### src/rtl/lte_dl_ant_remap_if.sv
// Stream interface for the downlink antenna-remap buffer: TDM samples in, remapped samples out.
// The master side feeds samples and observes results; the slave side is the remap block.
interface lte_dl_ant_remap_if #(
  parameter int unsigned ANT_NUM = 8,
  parameter int unsigned ANT_W   = 3,
  parameter int unsigned DW      = 32
);
  logic [ANT_NUM*ANT_W-1:0] i_ant_posinfo;
  logic                     i_fram_hd;
  logic [DW-1:0]            i_data;
  logic                     i_data_valid;
  logic                     o_fram_hd;
  logic                     o_ant_sel;
  logic [DW-1:0]            o_data;
  logic                     o_data_valid;
  logic                     o_trunc;
  logic                     o_map_err;

  modport master (
    output i_ant_posinfo, i_fram_hd, i_data, i_data_valid,
    input  o_fram_hd, o_ant_sel, o_data, o_data_valid, o_trunc, o_map_err
  );

  modport slave (
    input  i_ant_posinfo, i_fram_hd, i_data, i_data_valid,
    output o_fram_hd, o_ant_sel, o_data, o_data_valid, o_trunc, o_map_err
  );
endinterface

### src/rtl/lte_dl_ant_remap.sv
// Ping-pong antenna-remap buffer: writes TDM samples through a per-frame position map and
// streams completed banks out in natural order. Define MAP_CHECK_EN to add duplicate-map checking.
module lte_dl_ant_remap #(
  parameter int unsigned ANT_NUM = 8,
  parameter int unsigned ANT_W   = 3,
  parameter int unsigned GRP     = 4,
  parameter int unsigned DW      = 32
) (
  input  logic               clk,
  input  logic               asy_rst_n,
  lte_dl_ant_remap_if.slave  bus
);
  localparam int unsigned N  = ANT_NUM * GRP;
  localparam int unsigned CW = $clog2(N);
  localparam int unsigned MW = ANT_NUM * ANT_W;
  localparam logic [CW-1:0] LastIdx = CW'(N - 1);

  function automatic logic [MW-1:0] ident_map();
    logic [MW-1:0] m;
    m = '0;
    for (int k = 0; k < int'(ANT_NUM); k++) m[k*ANT_W +: ANT_W] = ANT_W'(k);
    return m;
  endfunction

  localparam logic [MW-1:0] IdentMap = ident_map();

  typedef enum logic [0:0] {StIdle, StRead} state_e;

  logic [MW-1:0] map_q, map_src;
  logic [CW-1:0] wcnt_q, wslot, waddr;
  logic          wbank_q, ff_tag_q, trunc_q;
  logic          pend_q, pend_bank_q, pend_ff_q;
  logic          hd, vld, complete, consume, use_ident;

  logic [DW-1:0] mem [2*N];
  logic [DW-1:0] rd_data_q;

  state_e        state_q;
  logic [CW-1:0] rcnt_q;
  logic          rbank_q, rff_q;
  logic          rd_v_q, rd_ant0_q, rd_ff_q;
  logic          out_v_q, out_as_q, out_fh_q;
  logic [DW-1:0] out_d_q;

  assign hd  = bus.i_fram_hd;
  assign vld = bus.i_data_valid;

  // A header restarts the bank at slot 0 and applies the incoming map immediately.
  assign map_src = hd ? bus.i_ant_posinfo : map_q;
  assign wslot   = hd ? '0 : wcnt_q;

  always_comb begin
    waddr = wslot;
    if (!use_ident) waddr[ANT_W-1:0] = map_src[int'(wslot[ANT_W-1:0])*ANT_W +: ANT_W];
  end

  assign complete = vld && !hd && (wcnt_q == LastIdx);
  assign consume  = pend_q && ((state_q == StIdle) || (rcnt_q == LastIdx));

`ifdef MAP_CHECK_EN
  logic chk_q, bad_q, err_q, dup;

  always_comb begin
    dup = 1'b0;
    for (int i = 0; i < int'(ANT_NUM); i++) begin
      for (int j = i + 1; j < int'(ANT_NUM); j++) begin
        if (map_q[i*ANT_W +: ANT_W] == map_q[j*ANT_W +: ANT_W]) dup = 1'b1;
      end
    end
  end

  // Identity stays in force while the new map is being checked and for a bad frame.
  assign use_ident = hd | chk_q | bad_q;

  always_ff @(posedge clk or negedge asy_rst_n) begin
    if (!asy_rst_n) begin
      chk_q <= 1'b0;
      bad_q <= 1'b0;
      err_q <= 1'b0;
    end else if (hd) begin
      chk_q <= 1'b1;
    end else if (chk_q) begin
      chk_q <= 1'b0;
      bad_q <= dup;
      err_q <= dup;
    end
  end

  assign bus.o_map_err = err_q;
`else
  assign use_ident     = 1'b0;
  assign bus.o_map_err = 1'b0;
`endif

  always_ff @(posedge clk or negedge asy_rst_n) begin
    if (!asy_rst_n) begin
      map_q       <= IdentMap;
      wcnt_q      <= '0;
      wbank_q     <= 1'b0;
      ff_tag_q    <= 1'b0;
      trunc_q     <= 1'b0;
      pend_q      <= 1'b0;
      pend_bank_q <= 1'b0;
      pend_ff_q   <= 1'b0;
    end else begin
      trunc_q <= hd && (wcnt_q != '0);
      if (hd) begin
        map_q    <= bus.i_ant_posinfo;
        ff_tag_q <= 1'b1;
        wcnt_q   <= vld ? CW'(1) : '0;
      end else if (vld) begin
        wcnt_q <= wcnt_q + CW'(1);
        if (complete) begin
          wbank_q  <= ~wbank_q;
          ff_tag_q <= 1'b0;
        end
      end
      if (complete) begin
        pend_q      <= 1'b1;
        pend_bank_q <= wbank_q;
        pend_ff_q   <= ff_tag_q;
      end else if (consume) begin
        pend_q <= 1'b0;
      end
    end
  end

  always_ff @(posedge clk) begin
    if (vld) mem[{wbank_q, waddr}] <= bus.i_data;
    rd_data_q <= mem[{rbank_q, rcnt_q}];
  end

  always_ff @(posedge clk or negedge asy_rst_n) begin
    if (!asy_rst_n) begin
      state_q   <= StIdle;
      rcnt_q    <= '0;
      rbank_q   <= 1'b0;
      rff_q     <= 1'b0;
      rd_v_q    <= 1'b0;
      rd_ant0_q <= 1'b0;
      rd_ff_q   <= 1'b0;
      out_v_q   <= 1'b0;
      out_as_q  <= 1'b0;
      out_fh_q  <= 1'b0;
      out_d_q   <= '0;
    end else begin
      rd_v_q    <= (state_q == StRead);
      rd_ant0_q <= (rcnt_q[ANT_W-1:0] == '0);
      rd_ff_q   <= rff_q && (rcnt_q == '0);
      out_v_q   <= rd_v_q;
      out_d_q   <= rd_v_q ? rd_data_q : '0;
      out_as_q  <= rd_v_q && rd_ant0_q;
      out_fh_q  <= rd_v_q && rd_ff_q;
      unique case (state_q)
        StIdle: begin
          if (pend_q) begin
            state_q <= StRead;
            rcnt_q  <= '0;
            rbank_q <= pend_bank_q;
            rff_q   <= pend_ff_q;
          end
        end
        StRead: begin
          rcnt_q <= rcnt_q + CW'(1);
          if (rcnt_q == LastIdx) begin
            if (pend_q) begin
              rbank_q <= pend_bank_q;
              rff_q   <= pend_ff_q;
            end else begin
              state_q <= StIdle;
            end
          end
        end
        default: state_q <= StIdle;
      endcase
    end
  end

  assign bus.o_data_valid = out_v_q;
  assign bus.o_data       = out_d_q;
  assign bus.o_ant_sel    = out_as_q;
  assign bus.o_fram_hd    = out_fh_q;
  assign bus.o_trunc      = trunc_q;
endmodule

### src/flat_wrapper.sv
// flat-port wrapper written by rule: the top's interface ports become plain ports
module lte_dl_ant_remap_flat 
#(
  parameter int unsigned ANT_NUM = 8,
  parameter int unsigned ANT_W   = 3,
  parameter int unsigned GRP     = 4,
  parameter int unsigned DW      = 32
)
  (clk, asy_rst_n, bus_i_ant_posinfo, bus_i_fram_hd, bus_i_data, bus_i_data_valid, bus_o_fram_hd, bus_o_ant_sel, bus_o_data, bus_o_data_valid, bus_o_trunc, bus_o_map_err);
  lte_dl_ant_remap_if #(.ANT_NUM(ANT_NUM), .ANT_W(ANT_W), .DW(DW)) bus_i ();
  input  logic clk;
  input  logic asy_rst_n;
  input wire logic [$bits(bus_i.i_ant_posinfo)-1:0] bus_i_ant_posinfo;
  input wire logic [$bits(bus_i.i_fram_hd)-1:0] bus_i_fram_hd;
  input wire logic [$bits(bus_i.i_data)-1:0] bus_i_data;
  input wire logic [$bits(bus_i.i_data_valid)-1:0] bus_i_data_valid;
  output wire logic [$bits(bus_i.o_fram_hd)-1:0] bus_o_fram_hd;
  output wire logic [$bits(bus_i.o_ant_sel)-1:0] bus_o_ant_sel;
  output wire logic [$bits(bus_i.o_data)-1:0] bus_o_data;
  output wire logic [$bits(bus_i.o_data_valid)-1:0] bus_o_data_valid;
  output wire logic [$bits(bus_i.o_trunc)-1:0] bus_o_trunc;
  output wire logic [$bits(bus_i.o_map_err)-1:0] bus_o_map_err;
  assign bus_i.i_ant_posinfo = bus_i_ant_posinfo;
  assign bus_i.i_fram_hd = bus_i_fram_hd;
  assign bus_i.i_data = bus_i_data;
  assign bus_i.i_data_valid = bus_i_data_valid;
  assign bus_o_fram_hd = bus_i.o_fram_hd;
  assign bus_o_ant_sel = bus_i.o_ant_sel;
  assign bus_o_data = bus_i.o_data;
  assign bus_o_data_valid = bus_i.o_data_valid;
  assign bus_o_trunc = bus_i.o_trunc;
  assign bus_o_map_err = bus_i.o_map_err;
  lte_dl_ant_remap #(.ANT_NUM(ANT_NUM), .ANT_W(ANT_W), .GRP(GRP), .DW(DW)) u_core (.clk(clk), .asy_rst_n(asy_rst_n), .bus(bus_i));
endmodule
### config.mk
export PLATFORM = ihp-sg13g2
export DESIGN_NAME = lte_dl_ant_remap_flat
export DESIGN_NICKNAME = d
export VERILOG_FILES = /design/src/rtl/lte_dl_ant_remap_if.sv /design/src/rtl/lte_dl_ant_remap.sv /design/src/flat_wrapper.sv
export SDC_FILE = /design/constraint.sdc
export NUM_CORES = 2
export LEC_CHECK = 0
export BUFFER_PORTS_ARGS = -buffer_cell sg13g2_buf_2
export CAP_MARGIN = 40
export CORE_ASPECT_RATIO = 0.5
export CORE_MARGIN = 22
export CORE_UTILIZATION = 43
export CTS_CLUSTER_DIAMETER = 200
export DETAILED_ROUTE_END_ITERATION = 8
export PLACE_DENSITY = 0.71
export SYNTH_ARGS = -nofsm -noshare
export SYNTH_HDL_FRONTEND = slang
export SYNTH_SLANG_ARGS = --single-unit
### constraint.sdc
create_clock -name clk -period 1.6 [get_ports clk]
set_clock_uncertainty 0.1 [all_clocks]
set_input_delay 0.08 -clock clk [delete_from_list [all_inputs] [get_ports clk]]
set_output_delay 0.08 -clock clk [all_outputs]
set_load 0.03 [all_outputs]
==> reports/results.tsv <==
metric	value	unit
status	finished, violations left	
violations	setup timing	
grt_pass1_vias	68900	
timing.final.ws_setup	-0.528	ns
dpl-instance-area	213000	um^2
via_per_inst	6.18	
top_layer	Metal5	
rsz0062_at_grt	true	
drive_gt1_share	16.1	%
nets	10500	
ys_warn_count	1	
h-tree-depth	6	
required	1.81	ns
final_cells	10500	
path_class	reg2reg	
setup-violations-final	2084	
period_minus_slack	2.13	ns
avgRoutedWirePerCell	42.0	um
cts.sinks	2161	
cp_max_fo	6	
metal4_length	14900	um
die-height	507	um
cts_tree	built	
ys_ff_latch	2161	
dr_total_vias	64800	
tapcell.inserted	0	
p_leak	13.9	uW
num_io_pins	97	
ys_seq_area_share	57.4	%
p_total	140000	uW
min_period_over_period	133	%
port_buffers	95	
nFillCells	20100	
grt_max_degree	9	
drcViolationCount	0	
maxCapViolations	0	
route.metal3.wl	209000	um
endpoint_kind	flip-flop	
drt_iter0_markers	3891	
final_cell_mix	2182 x mux2_1, 2155 x dfrbpq_1, 2080 x tiehi	
ant_nets	0	
coreArea	427000	um^2
numCtsBuffers	344	
cp-start-kind	flip-flop	
ctsLongestPathBuffers	4	
area_growth	30.1	%
dp_hpwl	331000	um
drv_fanout	0	
worstMarginPinSlew	0.429	ns
syn_inst	6689	
grt_pass1_wl	613000	um
powerDensity	581	nW/um^2
first_pass_iters	5	
insertion_delay	0.44	ns
cts-root-buf	buf_16	
grt_overflow	0	
holdWs	0.157	ns
die_w	970	um
place_inst	9813	
drt_wl_total	440000	um
cp.arrival	2.34	ns
relSlewSlack	82.9	%
syn_area_per_cell	27.6	um^2
rows	122	
final_common_cell	mux2_1	
place.gp.congestion	0.477	
die_area	492000	um^2
wl_metal2	216000	um
syn_area	185000	um^2
synth_cell_types	41	
hold_viol_final	0	
postLayoutCellArea	240000	um^2
initial_core_util	43.2	%
fmax	470	MHz
slew_violations	0	
hp-class	reg2reg	
path_clk_slew	0.02	ns
grt_usage	11.0	%
vdd_drop_max	21600	uV
grt_antenna_before_repair	3	
cell type report:
| cell class | count | area, um^2 | share of cell area, % |
|---|---|---|---|
| clock buffers | 394 | 17900 | 7.44 |
| clock inverters | 1 | 5.44 | 0.00227 |
| tie cells | 2081 | 15100 | 6.29 |
| multi-input cells | 3695 | 66800 | 27.8 |
| diodes | 3 | 16.3 | 0.00680 |
| flip-flops and latches | 2161 | 106000 | 44.1 |
| repair buffers | 2129 | 34300 | 14.3 |
| inverters | 21 | 123 | 0.0514 |
flip-flops by register name (all words and copies together) (netlist names), 5 cells and up:
signal and cells:
u_core.bus.o_data 32, u_core.mem 2048, u_core.wcnt_q 5, u_core.map_q 24, u_core.rd_data_q 32, u_core.rcnt_q 5
cells in the mapped netlist:
| library cell | number | area share [%] |
|---|---|---|
| mux4_1 | 433 | 8.9 |
| nand2_1 | 106 | 0.42 |
| inv_4 | 1 | 0.0059 |
| buf_8 | 153 | 2.0 |
| nor3_1 | 16 | 0.079 |
| or4_1 | 1 | 0.0079 |
| a21oi_2 | 4 | 0.031 |
| and3_1 | 7 | 0.048 |
| nand3b_1 | 4 | 0.028 |
| o21ai_1 | 147 | 0.72 |
| tielo | 1 | 0.0039 |
| a22oi_1 | 138 | 0.81 |
| nor2b_1 | 21 | 0.10 |
| nor2_1 | 105 | 0.41 |
| nor2_2 | 2 | 0.012 |
| nor3_2 | 2 | 0.018 |
| a221oi_1 | 60 | 0.47 |
| nor4_2 | 17 | 0.20 |
| nor4_1 | 7 | 0.041 |
| a21o_1 | 25 | 0.17 |
| buf_1 | 334 | 1.3 |
| or2_1 | 7 | 0.034 |
| nand2_2 | 1 | 0.0059 |
| and2_1 | 71 | 0.35 |
| a21oi_1 | 84 | 0.41 |
| or3_1 | 2 | 0.014 |
| buf_16 | 61 | 1.5 |
| mux2_2 | 1 | 0.011 |
| buf_4 | 124 | 0.98 |
| mux2_1 | 2183 | 21 |
| and4_1 | 3 | 0.024 |
| nand4_1 | 65 | 0.38 |
| nand3_1 | 76 | 0.37 |
| nand2b_1 | 99 | 0.49 |
| nor2b_2 | 1 | 0.0069 |
| dfrbpq_1 | 2161 | 57 |
| tiehi | 1 | 0.0039 |
| xor2_1 | 2 | 0.016 |
| inv_1 | 20 | 0.059 |
| xnor2_1 | 5 | 0.039 |
| buf_2 | 138 | 0.68 |
critical path, stage by stage (launching register included):
cell	delay, ns
dfrbpq_2	0.21
buf_8	0.09
mux2_1	0.17
a21oi_2	0.08
nand3_1	0.20
buf_2	0.15
a21oi_2	0.11
buf_8	0.11
buf_8	0.07
nand4_1	0.23
buf_8	0.19
buf_16	0.10
buf_16	0.08
mux2_1	0.13
stage by stage:
step | TNS [ns] | util, % | worst slack [ns]
global placement | -744.03 | 49.8 | -0.764
global route | -956.39 | 56.2 | -0.628
finish | -742.18 | 56.2 | -0.528
floorplan | -122.42 | - | -0.130
CTS | -670.13 | 55.6 | -0.446
detailed placement | -729.31 | 49.8 | -0.833
cell families after synthesis:
logic type | count (synthesis) | synth area share, %
AO/OA/AOI/OAI | 458 | 2.62
AND/OR/NAND/NOR | 613 | 3.04
multiplexers | 2617 | 30.4
flip-flops | 2161 | 57.4
XOR/XNOR | 7 | 0.0551
buffers and inverters | 831 | 6.49
other | 2 | 0.00787
worst paths after layout:
| check | startpoint | to | slack, ns | cells past startpoint |
|---|---|---|---|---|
| worst max-delay path | u_core.wcnt_q[1] | u_core.mem[26][14] | -0.53 | 13 |
| worst min-delay path | u_core.rd_ant0_q | u_core.bus.o_ant_sel | 0.16 | 1 |
| worst max register to register | u_core.wcnt_q[1] | u_core.mem[26][14] | -0.53 | 13 |
| worst min register to register | u_core.rd_ant0_q | u_core.bus.o_ant_sel | 0.16 | 1 |
| max in group asynchronous | asy_rst_n | u_core.bus.o_trunc | 0.67 | 6 |
| min in group asynchronous | asy_rst_n | u_core.bus.o_data[16] | 0.22 | 2 |
metal layers:
layer   GRT usage, %  up-vias
Metal5       0.00881        -
Metal4         0.420       37
Metal3          19.4     1560
Metal2          24.9    31100
Metal1             -    32200
power by group:
part | internal (uW) | switching (uW)
clock network | 35800 | 17600
registers | 78000 | 1250
logic | 3790 | 3200
what timing repair did:
action,4_1_cts,5_1_grt
setup buffers,124,77
endpoints found under the hold margin,844,0
setup endpoints to repair,2084,2084
pin swaps,67,20
resized for setup,395,178
hold buffers,90,0
No activity file was read; power rests on OpenSTA's default activity.
